===== src/rtl/complex_mult_pkg.sv =====
// Shared constants for the complex multiplier scheduler.
// A complex operand is 64 bits: real half in [63:32], imaginary half in
// [31:0], each an IEEE-754 single-precision value. The scheduler never
// interprets these fields. It only routes them to and from the multiplier.
package complex_mult_pkg;

    localparam int CPLX_W      = 64;
    localparam int HALF_W      = 32;
    localparam int DEF_LATENCY = 8;
    localparam int DEF_NREQ    = 4;

    // Field slice positions inside a packed complex word
    localparam int REAL_MSB = 63;
    localparam int REAL_LSB = 32;
    localparam int IMAG_MSB = 31;
    localparam int IMAG_LSB = 0;

    // Requester id width; at least one bit so a 1-wide id is still legal
    function automatic int id_width(input int nreq);
        return (nreq <= 1) ? 1 : $clog2(nreq);
    endfunction

endpackage


===== src/rtl/complex_mult_scheduler_rr_arbiter.sv =====
// Round-robin arbiter used by complex_mult_scheduler.
// Ports:
//   clk, rst      clock and synchronous active-high reset
//   req[NREQ]     request vector
//   en            arbitration enable (the multiplier clock enable)
//   gnt[NREQ]     one-hot grant, zero when en=0 or no request
//   gnt_idx[IDW]  encoded index of the winner
//   gnt_any       a grant was issued this cycle
// The pointer holds the last winner. The scan starts one above it, so
// after reset (pointer = NREQ-1) requester 0 has top priority.
module rr_arbiter
    import complex_mult_pkg::*;
#(
    parameter int NREQ = DEF_NREQ,
    parameter int IDW  = id_width(DEF_NREQ)
) (
    input  logic            clk,
    input  logic            rst,
    input  logic [NREQ-1:0] req,
    input  logic            en,
    output logic [NREQ-1:0] gnt,
    output logic [IDW-1:0]  gnt_idx,
    output logic            gnt_any
);

    logic [IDW-1:0] ptr_q;
    logic [IDW-1:0] ptr_d;
    logic [IDW:0]   sum_v;
    logic [IDW-1:0] idx_v;
    logic           hit_v;

    // Priority scan from ptr+1 upward with wrap; the first hit wins.
    // ptr+off never exceeds 2*NREQ-1, so one conditional subtract suffices.
    always_comb begin
        gnt     = '0;
        gnt_idx = '0;
        gnt_any = 1'b0;
        sum_v   = '0;
        idx_v   = '0;
        hit_v   = 1'b0;
        for (int off = 1; off <= NREQ; off++) begin
            sum_v   = {1'b0, ptr_q} + (IDW+1)'(off);
            idx_v   = (sum_v >= (IDW+1)'(NREQ)) ? IDW'(sum_v - (IDW+1)'(NREQ)) : IDW'(sum_v);
            hit_v   = en & ~gnt_any & req[idx_v];
            gnt[idx_v] = gnt[idx_v] | hit_v;
            gnt_idx = hit_v ? idx_v : gnt_idx;
            gnt_any = gnt_any | hit_v;
        end
    end

    // Pointer follows the winner only when a grant actually happens
    always_comb begin
        ptr_d = (en & gnt_any) ? gnt_idx : ptr_q;
    end

    // Pointer register
    always_ff @(posedge clk) begin
        if (rst) begin
            ptr_q <= IDW'(NREQ - 1);
        end else begin
            ptr_q <= ptr_d;
        end
    end

endmodule


===== src/rtl/complex_mult_scheduler.sv =====
// Shares one pipelined complex multiplier among NREQ requesters.
// Ports:
//   clk, rst     clock and synchronous active-high reset
//   req_valid    per-requester operand valid
//   req_ready    one-hot grant (transfer when valid & ready)
//   req_a/req_b  packed operands, requester i at [64*i +: 64]
//   mul_a/mul_b  operands of the granted requester; zero when there is no grant
//   mul_ce       clock enable for the multiplier and the internal tag pipe
//   mul_result   product from the multiplier
//   out_valid    product valid, out_id is its owner, out_result = mul_result
//   out_ready    downstream accept
//   inflight     products issued but not yet accepted
// A tag pipe of LATENCY {valid,id} stages runs in lockstep with the
// multiplier. When the output is stalled, mul_ce drops. The multiplier and
// the tags then freeze together, and the tags stay aligned with the products.
module complex_mult_scheduler
    import complex_mult_pkg::*;
#(
    parameter int NREQ    = DEF_NREQ,
    parameter int LATENCY = DEF_LATENCY,
    parameter int IDW     = id_width(NREQ)
) (
    input  logic                       clk,
    input  logic                       rst,
    input  logic [NREQ-1:0]            req_valid,
    output logic [NREQ-1:0]            req_ready,
    input  logic [NREQ*CPLX_W-1:0]     req_a,
    input  logic [NREQ*CPLX_W-1:0]     req_b,
    output logic [CPLX_W-1:0]          mul_a,
    output logic [CPLX_W-1:0]          mul_b,
    output logic                       mul_ce,
    input  logic [CPLX_W-1:0]          mul_result,
    output logic                       out_valid,
    output logic [IDW-1:0]             out_id,
    output logic [CPLX_W-1:0]          out_result,
    input  logic                       out_ready,
    output logic [$clog2(LATENCY+1)-1:0] inflight
);

    localparam int CNTW = $clog2(LATENCY + 1);

    logic [NREQ-1:0]              gnt;
    logic [IDW-1:0]               gnt_idx;
    logic                         gnt_any;
    logic                         stall;
    logic                         issue;
    logic                         accept;

    logic [LATENCY-1:0]           tag_valid_q;
    logic [LATENCY-1:0]           tag_valid_d;
    logic [LATENCY-1:0][IDW-1:0]  tag_id_q;
    logic [LATENCY-1:0][IDW-1:0]  tag_id_d;
    logic [CNTW-1:0]              inflight_q;
    logic [CNTW-1:0]              inflight_d;

    // Stall and enable. Reset masks out_valid at once, so no stale product
    // shows while rst is high.
    always_comb begin
        out_valid = tag_valid_q[LATENCY-1] & ~rst;
        stall     = out_valid & ~out_ready;
        mul_ce    = ~stall & ~rst;
        issue     = mul_ce & gnt_any;
        accept    = out_valid & out_ready;
    end

    rr_arbiter #(
        .NREQ (NREQ),
        .IDW  (IDW)
    ) u_arb (
        .clk     (clk),
        .rst     (rst),
        .req     (req_valid),
        .en      (mul_ce),
        .gnt     (gnt),
        .gnt_idx (gnt_idx),
        .gnt_any (gnt_any)
    );

    // One-hot operand mux: AND-OR select gives zero when there is no grant
    always_comb begin
        mul_a = '0;
        mul_b = '0;
        for (int i = 0; i < NREQ; i++) begin
            mul_a = mul_a | ({CPLX_W{gnt[i]}} & req_a[CPLX_W*i +: CPLX_W]);
            mul_b = mul_b | ({CPLX_W{gnt[i]}} & req_b[CPLX_W*i +: CPLX_W]);
        end
    end

    // Tag pipe next state: shift on ce, otherwise hold
    always_comb begin
        tag_valid_d = tag_valid_q;
        tag_id_d    = tag_id_q;
        if (mul_ce) begin
            tag_valid_d[0] = gnt_any;
            tag_id_d[0]    = gnt_idx;
            for (int s = 1; s < LATENCY; s++) begin
                tag_valid_d[s] = tag_valid_q[s-1];
                tag_id_d[s]    = tag_id_q[s-1];
            end
        end else begin
            tag_valid_d = tag_valid_q;
            tag_id_d    = tag_id_q;
        end
    end

    // Outstanding-product counter: a simultaneous issue and accept cancel out
    always_comb begin
        case ({issue, accept})
            2'b10:   inflight_d = inflight_q + CNTW'(1);
            2'b01:   inflight_d = inflight_q - CNTW'(1);
            default: inflight_d = inflight_q;
        endcase
    end

    // State registers. Reset clears the valid bits, so in-flight products vanish.
    always_ff @(posedge clk) begin
        if (rst) begin
            tag_valid_q <= '0;
            tag_id_q    <= '0;
            inflight_q  <= '0;
        end else begin
            tag_valid_q <= tag_valid_d;
            tag_id_q    <= tag_id_d;
            inflight_q  <= inflight_d;
        end
    end

    // Output assignments
    always_comb begin
        req_ready  = gnt;
        out_id     = tag_id_q[LATENCY-1];
        out_result = mul_result;
        inflight   = inflight_q;
    end

endmodule


===== config.mk =====
export PLATFORM = ihp-sg13g2
export DESIGN_NAME = complex_mult_scheduler
export DESIGN_NICKNAME = d
export VERILOG_FILES = /design/src/rtl/complex_mult_pkg.sv /design/src/rtl/complex_mult_scheduler_rr_arbiter.sv /design/src/rtl/complex_mult_scheduler.sv
export SDC_FILE = /design/constraint.sdc
export NUM_CORES = 1
export LEC_CHECK = 0
export BUFFER_PORTS_ARGS = -buffer_cell sg13g2_buf_2
export CAP_MARGIN = 10
export CORE_AREA = 20 20 252 255
export CTS_BUF_LIST = sg13g2_buf_4 sg13g2_buf_8
export CTS_CLUSTER_DIAMETER = 50
export DETAILED_ROUTE_END_ITERATION = 8
export DIE_AREA = 0 0 272 275
export HOLD_SLACK_MARGIN = 0.15
export PLACE_DENSITY = 0.6
export SKIP_CTS_REPAIR_TIMING = 1
export SLEW_MARGIN = 5
export SYNTH_ARGS = -nofsm -noshare
export SYNTH_HDL_FRONTEND = slang
export SYNTH_SLANG_ARGS = --single-unit

===== constraint.sdc =====
create_clock -name clk -period 1.48 [get_ports clk]
set_input_delay 0.148 -clock clk [delete_from_list [all_inputs] [get_ports clk]]
set_output_delay 0.148 -clock clk [all_outputs]
set_load 0.02 [all_outputs]

# ---- After elaboration in Yosys (flattened, before gate mapping)
# Index checks and enable logic that the tools add are counted.
dict set report classes {
  add_sub_neg 10
  multipliers 0
  div 0
  order_cmp 12
  eq_ne 2
  n_shift 0
  mux 36
  bitwise_logic 40
  reduce_logical 5
}
# operator count
set ops {}
lappend ops {{$and 64x64->64} 8}
lappend ops {{$or 64x64->64} 6}
lappend ops {{$bmux 1 s2} 8}
lappend ops {{$mux 2} 8}
lappend ops {{$and 1x1->1} 12}
lappend ops {{$bwmux 4} 3}
lappend ops {{$ge 3x3->1 const B} 4}
lappend ops {{$lt 2x3->1 const B} 4}
lappend ops {{$mux 1} 12}
lappend ops {{$demux 1 s2} 4}
lappend ops {{$ge 2x1->1 const B} 4}
lappend ops {{$pmux 4 s2} 1}
lappend ops {{$sub 2x1->2 const B} 4}
lappend ops {{$or 1x1->1} 7}
lappend ops {{$add 2x2->3 const B} 2}
lappend ops {{$not 1->1} 6}
lappend ops {{$add 4x1->4 const B} 1}
lappend ops {{$and 4x4->4} 1}
lappend ops {{$logic_and 1x1->1} 4}
lappend ops {{$sub 4x1->4 const B} 1}
lappend ops {{$add 2x1->3 const B} 1}
lappend ops {{$add 2x3->3 const B} 1}
lappend ops {{$eq 2x1->1 const B} 1}
lappend ops {{$eq 2x2->1 const B} 1}
lappend ops {{$reduce_bool 2->1} 1}
dict set report totals {
  register_bits 30
  latch_bits 0
  ramBits 0
  romBits 0
  output_inout_bits 204
  elab_cells 116
  n_memories 0
}

# ---- Longest topological paths before layout
# Gate-level depths: netlist of the first run.
dict set report logic_depth {
  depth_word 24
  mapped_depth 13
  ltp_nobuf 7
}

# ---- By module
# From an unflattened synthesis of the first run, not the netlist that was laid out.
dict set report unflattened {
  hier_cells 740
  area_unflattened_um2 7971.8
}
# mod instances cells_per_inst area_each_um2 seq_area_each_um2
set modules_own_cells {}
lappend modules_own_cells {complex_mult_scheduler 1 642 6917.7 1371.7}
lappend modules_own_cells {rr_arbiter 1 98 1054.1 98.0}

# ---- Least setup slack after synthesis of the first run
# Ideal clock, no wire load.
dict set report synth_timing {
  path_type {input port to output port}
  start {input port req_valid[3]}
  end {output port mul_b[54]}
  arrival_ns 1.142
  required_ns 1.332
  path_slack_ns 0.190
  path_stages 10
  path_buffers 5
  path_cell_list {buf_4 > or2_1 > buf_2 > nand2_1 > and3_1 > buf_2 > buf_4 > buf_4 > a22oi_1 > o21ai_1}
}
dict set report synth_between {
  elab_chain_cells 21
  word_cells_on_any_way 41
  classes_between {17 x mux; 24 x bitwise}
}
# element line
set synth_rtl {}
lappend synth_rtl {{start, declared} complex_mult_scheduler.sv:25} ;# input logic [NREQ-1:0] req_valid,
lappend synth_rtl {{$bmux 1 s2} complex_mult_scheduler_rr_arbiter.sv:44} ;# hit_v = en & ~gnt_any & req[idx_v];
lappend synth_rtl {{$mux 1 (not written as such)} complex_mult_scheduler_rr_arbiter.sv:44}
lappend synth_rtl {{$and 1x1->1} complex_mult_scheduler_rr_arbiter.sv:44}
lappend synth_rtl {{$or 1x1->1} complex_mult_scheduler_rr_arbiter.sv:45} ;# gnt[idx_v] = gnt[idx_v] | hit_v;
lappend synth_rtl {{$and 4x4->4 (no line)} -}
lappend synth_rtl {{$bmux 1 s2} complex_mult_scheduler_rr_arbiter.sv:45}
lappend synth_rtl {{$mux 1 (not written as such)} complex_mult_scheduler_rr_arbiter.sv:45}
lappend synth_rtl {{$or 1x1->1} complex_mult_scheduler_rr_arbiter.sv:45}
lappend synth_rtl {{[4 not listed]} -}
lappend synth_rtl {{$bwmux 4} complex_mult_scheduler_rr_arbiter.sv:45}
lappend synth_rtl {{$bmux 1 s2} complex_mult_scheduler_rr_arbiter.sv:45}
lappend synth_rtl {{$mux 1 (not written as such)} complex_mult_scheduler_rr_arbiter.sv:45}
lappend synth_rtl {{$or 1x1->1} complex_mult_scheduler_rr_arbiter.sv:45}
lappend synth_rtl {{$bwmux 4 (*)} complex_mult_scheduler_rr_arbiter.sv:45}
lappend synth_rtl {{$and 64x64->64} complex_mult_scheduler.sv:85} ;# mul_b = mul_b | ({CPLX_W{gnt[i]}} & req_b[CPLX_W*i +: CPLX_W]);
lappend synth_rtl {{$or 64x64->64 (2 in series)} complex_mult_scheduler.sv:85}
lappend synth_rtl {{$or 64x64->64 (*)} complex_mult_scheduler.sv:85}
lappend synth_rtl {{end, declared} complex_mult_scheduler.sv:30} ;# output logic [CPLX_W-1:0] mul_b,
# Mark *: on every way between the ends. The rest lies on a longest branch, timed or not. The select of a mux whose other input is x is not followed.

# ---- Worst setup path in the final report of the first run
dict set report layout_timing {
  start {register u_arb.ptr_q[0]}
  end {output port mul_b[41]}
}
dict set report layout_between {
  elab_chain_cells 24
  word_cells_on_any_way 79
  classes_between {8 x add/sub; 12 x order compare; 31 x mux; 24 x bitwise; 4 x reduce/logical}
}
# element line
set layout_rtl {}
lappend layout_rtl {{start, declared} complex_mult_scheduler_rr_arbiter.sv:26} ;# logic [IDW-1:0] ptr_q;
lappend layout_rtl {{start signal, assigned} complex_mult_scheduler_rr_arbiter.sv:59} ;# ptr_q <= IDW'(NREQ - 1);
lappend layout_rtl {{start signal, assigned} complex_mult_scheduler_rr_arbiter.sv:61} ;# ptr_q <= ptr_d;
lappend layout_rtl {{$add 2x1->3} complex_mult_scheduler_rr_arbiter.sv:42} ;# sum_v = {1'b0, ptr_q} + (IDW+1)'(off);
lappend layout_rtl {{$ge 3x3->1 / $sub 2x1->2 (equally long branches)} complex_mult_scheduler_rr_arbiter.sv:43} ;# idx_v = (sum_v >= (IDW+1)'(NREQ)) ? IDW'(sum_v - (IDW+1)'(NREQ)) : IDW'(sum_v);
lappend layout_rtl {{$mux 2} complex_mult_scheduler_rr_arbiter.sv:43}
lappend layout_rtl {{$lt 2x3->1 (not written as such), or another cell as far along} complex_mult_scheduler_rr_arbiter.sv:45}
lappend layout_rtl {{$logic_and 1x1->1 (not written as such) / $mux 1 (equally long branches)} {complex_mult_scheduler_rr_arbiter.sv:45, complex_mult_scheduler_rr_arbiter.sv:44}}
lappend layout_rtl {{$mux 1 (not written as such) / $and 1x1->1 (equally long branches)} {complex_mult_scheduler_rr_arbiter.sv:45, complex_mult_scheduler_rr_arbiter.sv:44}}
lappend layout_rtl {{$demux 1 s2 / $or 1x1->1 (equally long branches)} complex_mult_scheduler_rr_arbiter.sv:45}
lappend layout_rtl {{$and 4x4->4 (no line)} -}
lappend layout_rtl {{[7 not listed]} -}
lappend layout_rtl {{$bwmux 4} complex_mult_scheduler_rr_arbiter.sv:45}
lappend layout_rtl {{$bmux 1 s2} complex_mult_scheduler_rr_arbiter.sv:45}
lappend layout_rtl {{$mux 1 (not written as such)} complex_mult_scheduler_rr_arbiter.sv:45}
lappend layout_rtl {{$or 1x1->1} complex_mult_scheduler_rr_arbiter.sv:45}
lappend layout_rtl {{$bwmux 4 (*)} complex_mult_scheduler_rr_arbiter.sv:45}
lappend layout_rtl {{$and 64x64->64} complex_mult_scheduler.sv:85}
lappend layout_rtl {{$or 64x64->64 (2 in series)} complex_mult_scheduler.sv:85}
lappend layout_rtl {{$or 64x64->64 (*)} complex_mult_scheduler.sv:85}
# Marks and branches as above.

==> metrics, run 1 <==
status=finished, violations left; violated checks=setup timing; first-pass GRT wire length=roughly 110,000 um; period utilization=1.197; setup TNS=-23,840 ps; Cell Pwr Density=216.6 mW/mm2; Tot GR Track Use=0.1265; max-fanout violation count=0; Nets=3,023; Avg Inst Size Synth=around 9.9 um2; Reg-to-Reg Start=tag_valid_q[7]; WHS Path Cells=2; flop-to-flop setup slack=170 ps; CTS buffer count=9; Period minus WS final=about 1800 ps; H-tree depth=3; Slew Limit Headroom=0.8915; Worst setup EP type=primary output; tap cells=0; max_cap viols=0; Worst Hold Class=reg -> reg; die area=between 0.07 and 0.08 mm2; Core Footprint=between 0.05 and 0.06 mm2; chip width=272 um; DR DRC count=0; Highest Clock Rate=about 0.56 GHz; antenna cells=0; post-DP HPWL=about 67,000 um; Hold Crit Start=tag_valid_q[6]; CTS tree=built; Max Root-Sink Buffers=2; YS warnings=1; critical path required time=about 1300 ps; Main synth FF type=dfrbpq_1; CTS clk-pin slew, worst paths=30 ps; skew final=approximately 3.1 ps; leakage power=approximately 1900 nW; largest net degree at the start of global routing=9; grt ovf=0; arrival time worst endpoint=around 1600 ps; initial antenna violation count=0; sequential fraction of the synthesis area=0.09289; Worst Path Max Fanout=6; Final Hold Vio Count=0; wire per inst=about 32 um; commonest non-fill, non-tap cells in the layout=buf_2 (726), o21ai_1 (272), a22oi_1 (260); die height=275 um; Slew Limit Fails=0; DR vias/cell=6.151; area grow syn2layout=64.26%; RSZ-0062 raised after global routing=true; final setup margin=-292.0 ps; port bufs=roughly 660; Tightest Pin Transition=272.2 ps; worst skew pair latency=approximately 170 ps; Final setup viols=between 100 and 150; DRT Wirelength=78,000 um; r2r worst-path depth=8; vias in the first global route=14,742; Hold EP=tag_valid_q[7]; post-synth cell types=36; FF+latch count, synth=30; DR vias=~15,000; Boundary Pins=around 790; Pre-Repair DR Iteration Count=5; startpoint types=register; VDD IR-drop max=9389 uV; Syn Inst Count=~1,600; # rows=61; fraction of layout cells with a size suffix above 1=0.3947; total clock sinks=30; commonest non-fill, non-tap cell in the layout=buf_2; DR iter-0 viols=approximately 940; critical path class=reg -> out; Post-Syn Area=roughly 0.016 mm2; worst flop-to-flop path endpoint=tag_id_q[1]; post-place setup slack=-176.8 ps; number of nets with antenna violations after detailed routing=0; root buf cell=buf_8; Initial Util=0.2961; Routability Congestion=approximately 0.63
-- synthesized netlist by cell type (4+ instances only) --
master | number | share of area
nor2_1 | 136 | 0.062
buf_2 | 57 | 0.033
dfrbpq_1 | 30 | 0.093
a22oi_1 | 260 | 0.18
a21oi_1 | 282 | 0.16
nor2b_1 | 4 | 0.0023
nand3_1 | 4 | 0.0023
nand2_1 | 51 | 0.023
nor3_1 | 132 | 0.076
buf_4 | 40 | 0.037
buf_1 | 130 | 0.060
nand2b_1 | 7 | 0.0040
buf_8 | 21 | 0.031
inv_1 | 136 | 0.047
o21ai_1 | 272 | 0.16
-- area by class of cell --
type / count / area (um2)
fill: 3451 / 27450
multi-input combinational: 1179 / 11320
inverter: 137 / 767.5
sequential: 30 / 1475
clock buffer: 9 / 212.3
clock inverter: 2 / 10.89
tie: 30 / 217.7
timing repair buffer: 1053 / 12000
-- cell families after synthesis --
kind of cell	after synthesis	synth area share
AOI/OAI and AO/OA	818	0.4994
buffers and inverters	387	0.2140
and+or+nand+nor	354	0.1849
DFF	30	0.09289
xor gates and xnor gates	4	0.003670
muxes	3	0.004702
other	1	0.0004587
-- layer usage --
| layer | share of wire | vias up | wire, um | global-route usage |
|---|---|---|---|---|
| Metal3 | 0.44 | 647 | 34300 | 0.2048 |
| Metal5 | 0.00049 | - | 38 | 0 |
| Metal4 | 0.057 | 16 | 4450 | 0.007268 |
| Metal2 | 0.50 | 6974 | 39210 | 0.3034 |
| Metal1 | - | 7371 | - | - |
-- flip-flops by register name, summed over array words and instances, names as in the netlist --
name,flops
out_id,2
u_arb.ptr_q,2
tag_id_q,14
inflight,4
tag_valid_q,8
-- per-stage QoR --
step                area (um2)    util  std cells  total power, W  hold slack (ps)
finish                   26000  0.4864       2440        0.005632            290.4
floorplan                16040       -       1626        0.003043            270.1
detailed placement       23420  0.4380       2405        0.004546            286.3
CTS                      23640  0.4422       2416        0.005247            293.7
global placement         23400  0.4378       2403        0.004501            282.4
global route             26000  0.4864       2440        0.005950            296.1
-- power by group --
group	internal, W	total, W	switching [W]
Clock	0.000449	0.000692	0.000241
Combinational	0.00176	0.00379	0.00203
Sequential	0.00113	0.00115	0.0000157
Total	0.00334	0.00563	0.00229
-- worst max path at each step --
stage,from,end,slack (ps),cells after the start
2_1_floorplan,req_valid[3],mul_b[54],190,10
3_3_place_gp,u_arb.ptr_q[0],mul_b[57],-140,10
3_5_place_dp,u_arb.ptr_q[0],mul_b[57],-180,10
4_1_cts,u_arb.ptr_q[0],mul_b[57],-370,10
5_1_grt,u_arb.ptr_q[0],mul_b[41],-370,11
6_report,u_arb.ptr_q[0],mul_b[41],-290,11
-- worst max-delay path, cell delays in order, from the launching register on --
cell	delay, ps
dfrbpq_2	210
mux4_1	260
inv_2	40
nand4_1	100
buf_2	150
buf_16	110
buf_16	80
buf_16	70
a22oi_1	110
o21ai_1	130
o21ai_1	70
buf_2	130
No activity file was read; power rests on OpenSTA's default activity.
==> inputs of run 2 (changes only) <==
- ABC_AREA: not set -> 1
- CORE_AREA: 20 20 252 255 -> 20 20 249 252
- DIE_AREA: 0 0 272 275 -> 0 0 269 272
- HOLD_SLACK_MARGIN: 0.15 -> not set
- PLACE_DENSITY: 0.6 -> not set
==> run 2 against run 1 <==
- the flow still finishes with violations (setup timing)
- flip-flop and latch count unchanged
- worst setup slack lost 310 ps
- synthesized area decreased by 44%
- critical path depth increased by 5
- critical endpoint is now mul_b[13]
- largest power group unchanged
- highest routed layer unchanged
==> metrics, run 2 <==
Highest Clock Rate=0.4792 GHz (-15%); DR vias/cell=5.690 (-7.5%); Psw=0.007963 W (+250%); max reg flops=14 (unchanged); violated checks=setup timing; mux contribution to synthesized area=0 (-0.004702); H-tree depth=3 (unchanged); r2r worst-path depth=15 (+7); Tightest Pin Transition=192.7 ps (-79.50 ps); commonest non-fill, non-tap cell in the layout=buf_2; die area=0.07317 mm2 (-2.2%); largest net degree at the start of global routing=9 (unchanged); DR iter-0 viols=603 (-36%); CTS tree=built; fraction of layout cells with a size suffix above 1=0.5192 (+0.1245); hold slack=286.8 ps (-3.590 ps); antenna cells=0 (unchanged); chip width=269 um (-1.1%); Nets=2,201 (-27%); arrival time worst endpoint=1940 ps (+320 ps); Final setup viols=136 (+6.3%); Slew Limit Fails=0 (unchanged); final instance area=0.01755 mm2 (-32%); die height=272 um (-1.1%); DR DRC count=0 (unchanged); Fill cells=3,573 (+3.5%); YS warnings=1 (unchanged); Final Hold Vio Count=0 (unchanged); Tot GR Track Use=0.09713 (-0.02932); Worst Path Max Fanout=8 (+2); sequential share of power=0.078 (-0.126); Syn Inst Count=854 (-47%); VDD IR-drop max=32,800 uV (+250%); Final Util=0.3388 (-0.1477); clock share of power=0.040 (-0.083); most area-hungry cell type in the Yosys netlist=nand2_1; tap cells=0 (unchanged); number of nets with antenna violations after detailed routing=0 (unchanged); Gate power share=0.883 (+0.210); Post-synth top cells=nand2_1 (286), nand3_1 (143), a22oi_1 (129); leakage power=2290 nW (+20%); critical path class=reg -> out; root buf cell=buf_8; WHS Path Cells=2 (unchanged); Core Footprint=0.05182 mm2 (-3.1%); Synth area leaders=nand2_1 (23%), dfrbpq_1 (16%), a22oi_1 (16%), nand3_1 (15%), buf_8 (7.4%); Metal3 wire len=24,120 um (-30%); commonest non-fill, non-tap cells in the layout=buf_2 (674), nand2_1 (256), nand3_1 (143); # rows=60 (-1.6%); area grow syn2layout=96.33%; Yosys top cell area share=0.2323 (+0.05398); setup TNS=-68,460 ps (-44,620 ps); CTS buffer count=9 (unchanged); Reg with most FFs=tag_id_q; Cell Pwr Density=980.6 mW/mm2 (+350%); DR vias=9,207 (-39%); startpoint types=register; wire per inst=36.37 um (+14%); complex-gate fraction of the synthesized area=0.2157 (-0.2837); Worst Hold Class=reg -> reg; vias in the first global route=8,860 (-40%); largest family of logic cells by synthesized area=simple AND/OR/NAND/NOR gates; post-DP HPWL=53,010 um (-21%); Pre-Repair DR Iteration Count=4 (-1); Avg Inst Size Synth=10.47 um2 (+5.6%); DRT Wirelength=58,850 um (-25%); Main synth FF type=dfrbpq_1; critical path required time=1330 ps (about the same); max-fanout violation count=0 (unchanged); worst skew pair latency=160 ps (about the same); RSZ-0062 raised after global routing=true; Slew Limit Headroom=0.9232 (+0.03171); Placed Area=0.01551 mm2 (-34%); Post-Syn Area=0.008941 mm2 (-44%); XOR/XNOR share of the synthesized area=0.004873 (+0.001203); first-pass GRT wire length=76,930 um (-29%); internal power=0.009248 W (+180%); FF+latch count, synth=30 (unchanged); DRT Metal2 WL=30,480 um (-22%); Worst setup EP type=primary output; status=finished, violations left; Period minus WS final=2087 ps (+314.9 ps); initial antenna violation count=0 (unchanged); total clock sinks=30 (unchanged); period utilization=1.410 (+0.2128); grt ovf=0 (unchanged); port bufs=658 (unchanged); final setup margin=-606.9 ps (-314.9 ps); WL Metal4=4168 um (-6.3%); switching share of power=0.4626 (+0.05678); Boundary Pins=787 (unchanged); sequential fraction of the synthesis area=0.1645 (+0.07156); Routability Congestion=0.7029 (+11%); CTS clk-pin slew, worst paths=20 ps (about the same); max_cap viols=0 (unchanged); count leader, synth=nand2_1; Max Root-Sink Buffers=2 (unchanged); skew final=2.425 ps (-0.7107 ps); post-synth cell types=27 (-25%); Initial Util=0.1725 (-0.1236); Simple-Gate Fraction of Synth Area=0.4128 (+0.2279)
## run 2: final timing paths
path | from | endpoint | slack (ps)
min reg2reg | tag_id_q[13] | tag_id_q[13] | 290
max reg2reg | u_arb.ptr_q[0] | inflight[3] | -140
min | tag_id_q[13] | tag_id_q[13] | 290
max | u_arb.ptr_q[0] | mul_b[13] | -610
## run 2: through the flow
step | power (W) | setup slack (ps) | cells
after CTS | 0.01439 | -879.6 | 1584
after global placement | 0.01360 | -472.2 | 1570
after global routing | 0.01820 | -758.5 | 1618
after floorplan | 0.008368 | -136.9 | 883
after detailed placement | 0.01368 | -667.4 | 1573
final | 0.01721 | -606.9 | 1618
## run 2: power groups by stage
| stage | Clock, W | Combinational (W) | Sequential [W] |
|---|---|---|---|
| floorplan | 0 | 0.00703 | 0.00134 |
| global placement | 0 | 0.0123 | 0.00133 |
| detailed placement | 0 | 0.0123 | 0.00134 |
| CTS | 0.000693 | 0.0124 | 0.00133 |
| global route | 0.000723 | 0.0161 | 0.00135 |
| finish | 0.000682 | 0.0152 | 0.00134 |
## run 2: logic make-up after synthesis
| group | Yosys count |
|---|---|
| other cells | 1 |
| buf+inv | 174 |
| simple gates | 460 |
| compound gates | 186 |
| xor+xnor | 3 |
| flops | 30 |
## run 2: per-layer routing
layer,track usage,share of wire
Metal5,0.0005148,0.0015
Metal4,0.01142,0.071
Metal3,0.1466,0.41
Metal2,0.2420,0.52
## run 2: cell type report
cell class                 count  area, um2  area share
clock buffer                   9      212.3     0.01209
sequential                    30       1473     0.08393
tie                           30      217.7     0.01240
clock inverter                 2      10.89   0.0006202
timing repair buffer         860       9629      0.5485
inverter                      38      219.5     0.01251
multi-input combinational    649       5792      0.3299
## run 2: worst max-delay path: stages, from the launching register on
cell and delay, ps:
dfrbpq_2 210, xnor2_1 160, buf_1 120, nand2_2 50
nand2_2 30, nor2b_2 60, buf_2 90, nand3_1 40
inv_1 40, a221oi_1 140, o21ai_1 140, buf_8 130
buf_16 90, buf_4 90, a22oi_1 120, nand3_1 120
buf_2 140
==> inputs of run 3 (changes only) <==
- CORE_AREA: 20 20 249 252 -> 20 20 250 253
- DIE_AREA: 0 0 269 272 -> 0 0 270 273
- PLACE_DENSITY: not set -> 0.58
- clock period: 1.48 -> 2.45 ns (I/O delays scaled with it)
==> run 3 against run 2 <==
- the run now ends clean
- count of clock-buffer cells in the layout unchanged
- sequential power down 40%
- combinational power down 55%
- clock skew about the same
- flip-flop and latch count unchanged
- sequential share of layout area up 1.4 points
- clock power down 38%
- non-clock buffer count down 54
- highest routed layer unchanged
==> metrics, run 3 (same netlist as run 2, synthesis figures left out) <==
status=completed; Reg with most FFs=tag_id_q; number of nets with antenna violations after detailed routing=0 (unchanged); period utilization=0.9554; delay-heaviest family, CP=buffers and inverters; VDD IR-drop max=12,410 uV (-62%); internal power=0.003628 W (-61%); Crit path largest cell delay=160 ps (-50 ps); Final Hold Vio Count=0 (unchanged); skew final=2.709 ps (+0.2844 ps); DR DRC count=0 (unchanged); post-DP HPWL=53,060 um (about the same); antenna cells=0 (unchanged); Final Util=0.2891 (-0.04964); Pre-Repair DR Iteration Count=4 (unchanged); Worst Path Max Fanout=6 (-2); sequential share of power=0.101 (+0.023); H-tree depth=3 (unchanged); die area=0.07371 mm2 (+0.74%); leakage power=2369 nW (+3.4%); Period minus WS final=between 2000 and 2500 ps; final setup margin=109.4 ps (+716.3 ps); Nets=2,147 (-2.5%); grt ovf=0 (unchanged); Routability Congestion=0.7071 (+0.60%); CTS clk-pin slew, worst paths=20 ps (about the same); # rows=60 (unchanged); wire per inst=37.25 um (+2.4%); worst flop-to-flop path endpoint=inflight[3]; Hold Crit Start=rst; Hold EP=tag_valid_q[7]; Tightest Pin Transition=222.6 ps (+29.97 ps); flop-to-flop setup slack=110 ps (+250 ps); die height=273 um (+0.37%); CTS buffer count=9 (unchanged); area grow syn2layout=68.26%; Worst setup EP type=register; switching share of power=0.5479 (+0.08528); first-pass GRT wire length=75,100 um (-2.4%); post-place setup slack=167.5 ps (+835.0 ps); initial antenna violation count=0 (unchanged); most used cell, CP=buf_1; DR vias/cell=5.581 (-1.9%); Worst Hold Class=in -> reg; CP bufs+invs=17 (+10); worst skew pair latency=170 ps (about the same); Finished Layout Cells=1,564 (-3.3%); Slew Limit Headroom=0.9112 (-0.01195); clock share of power=0.052 (+0.012); DR iter-0 viols=565 (-6.3%); commonest non-fill, non-tap cells in the layout=buf_2 (691), nand2_1 (286), nand3_1 (143); Slew Limit Fails=0 (unchanged); CTS tree=built; largest net degree at the start of global routing=9 (unchanged); placed cells=1,520 (-3.4%); GR Util Metal3=0.1483 (+0.001724); Initial Util=0.1718 (-0.0007220); WHS Path Cells=2 (unchanged); DRT Wirelength=58,260 um (-1.0%); Cell Pwr Density=533.7 mW/mm2 (-46%); Reg-to-Reg Start=tag_valid_q[7]; grt peak-use layer=Metal2; fraction of layout cells with a size suffix above 1=0.4693 (-0.04985); Max Root-Sink Buffers=2 (unchanged); total clock sinks=30 (unchanged); max-fanout violation count=0 (unchanged); Boundary Pins=787 (unchanged); grt Metal4 use=0.007049 (-0.004373); max reg flops=14 (unchanged); setup TNS=0 ps (+68,460 ps); port bufs=658 (unchanged); GR Util Metal2=0.2374 (-0.004646); Gate power share=0.847 (-0.036); root buf cell=buf_8; chip width=270 um (+0.37%); tap cells=0 (unchanged); Core Footprint=0.05204 mm2 (+0.42%); Final setup viols=0 (-100%); critical path class=reg -> reg; Slowest cell on crit path=dfrbpq_1; Highest Clock Rate=between 0.4 and 0.5 GHz; arrival time worst endpoint=2390 ps (+450 ps); commonest non-fill, non-tap cell in the layout=buf_2; total power=0.008029 W (-53%); critical path required time=2500 ps (+1170 ps); r2r worst-path depth=27 (+12); DR vias=8,728 (-5.2%); Tot GR Track Use=0.09557 (-0.001560); Psw=0.004399 W (-45%); startpoint types=register; vias in the first global route=8,739 (-1.4%); max_cap viols=0 (unchanged)
==> run 3: cell types whose count changed in the layout (fill, tap and decap cells not counted), sizes merged <==
cell and delta:
buf -54
==> run 3: layer usage <==
layer,vias up,wire (um),part of all wire
Metal1,4284,-,-
Metal2,4090,31030,0.53
Metal3,350,24050,0.41
Metal4,4,3140,0.054
Metal5,-,38,0.00065
==> run 3: worst max-delay path by stage <==
stage	to	cells after the start	startpoint	slack, ps
3_3_place_gp	mul_a[4]	15	u_arb.ptr_q[0]	200
5_1_grt	inflight[3]	27	tag_valid_q[7]	-60
2_1_floorplan	mul_a[10]	12	rst	660
4_1_cts	mul_a[7]	15	u_arb.ptr_q[0]	10
6_report	inflight[3]	27	tag_valid_q[7]	110
3_5_place_dp	mul_a[7]	15	out_ready	170
==> run 3: final cells by class <==
cell class | count | area, um2
tie cells | 30 | 217.7
clock buffers | 9 | 212.3
multi-input cells | 649 | 5665
repair buffers | 806 | 7256
inverters | 38 | 210.5
fillers | 3828 | 36990
clock inverters | 2 | 10.89
flip-flops and latches | 30 | 1473
==> run 3: power by group through the flow <==
stage / clock, W / combinational, W / sequential (W)
CTS: 0.000424 / 0.00663 / 0.000810
finish: 0.000421 / 0.00680 / 0.000810
detailed placement: 0 / 0.00661 / 0.000815
global placement: 0 / 0.00660 / 0.000814
global route: 0.000441 / 0.00732 / 0.000815
floorplan: 0 / 0.00414 / 0.000808
==> run 3: metrics by stage <==
| stage | hold WS (ps) | cell area (um2) |
|---|---|---|
| floorplan | 263.9 | 9152 |
| global placement | 276.4 | 14460 |
| detailed placement | 279.4 | 14460 |
| CTS | 260.0 | 14690 |
| global route | 263.2 | 15050 |
| finish | 262.2 | 15050 |
==> run 3: worst reg2reg max path: cells and delay by family (launching register included) <==
kind                   cells  stage delay [ps]
flip-flops                 1              160
AND/OR/NAND/NOR            9              730
buffers and inverters     17             1220
AO/OA/AOI/OAI              1               90
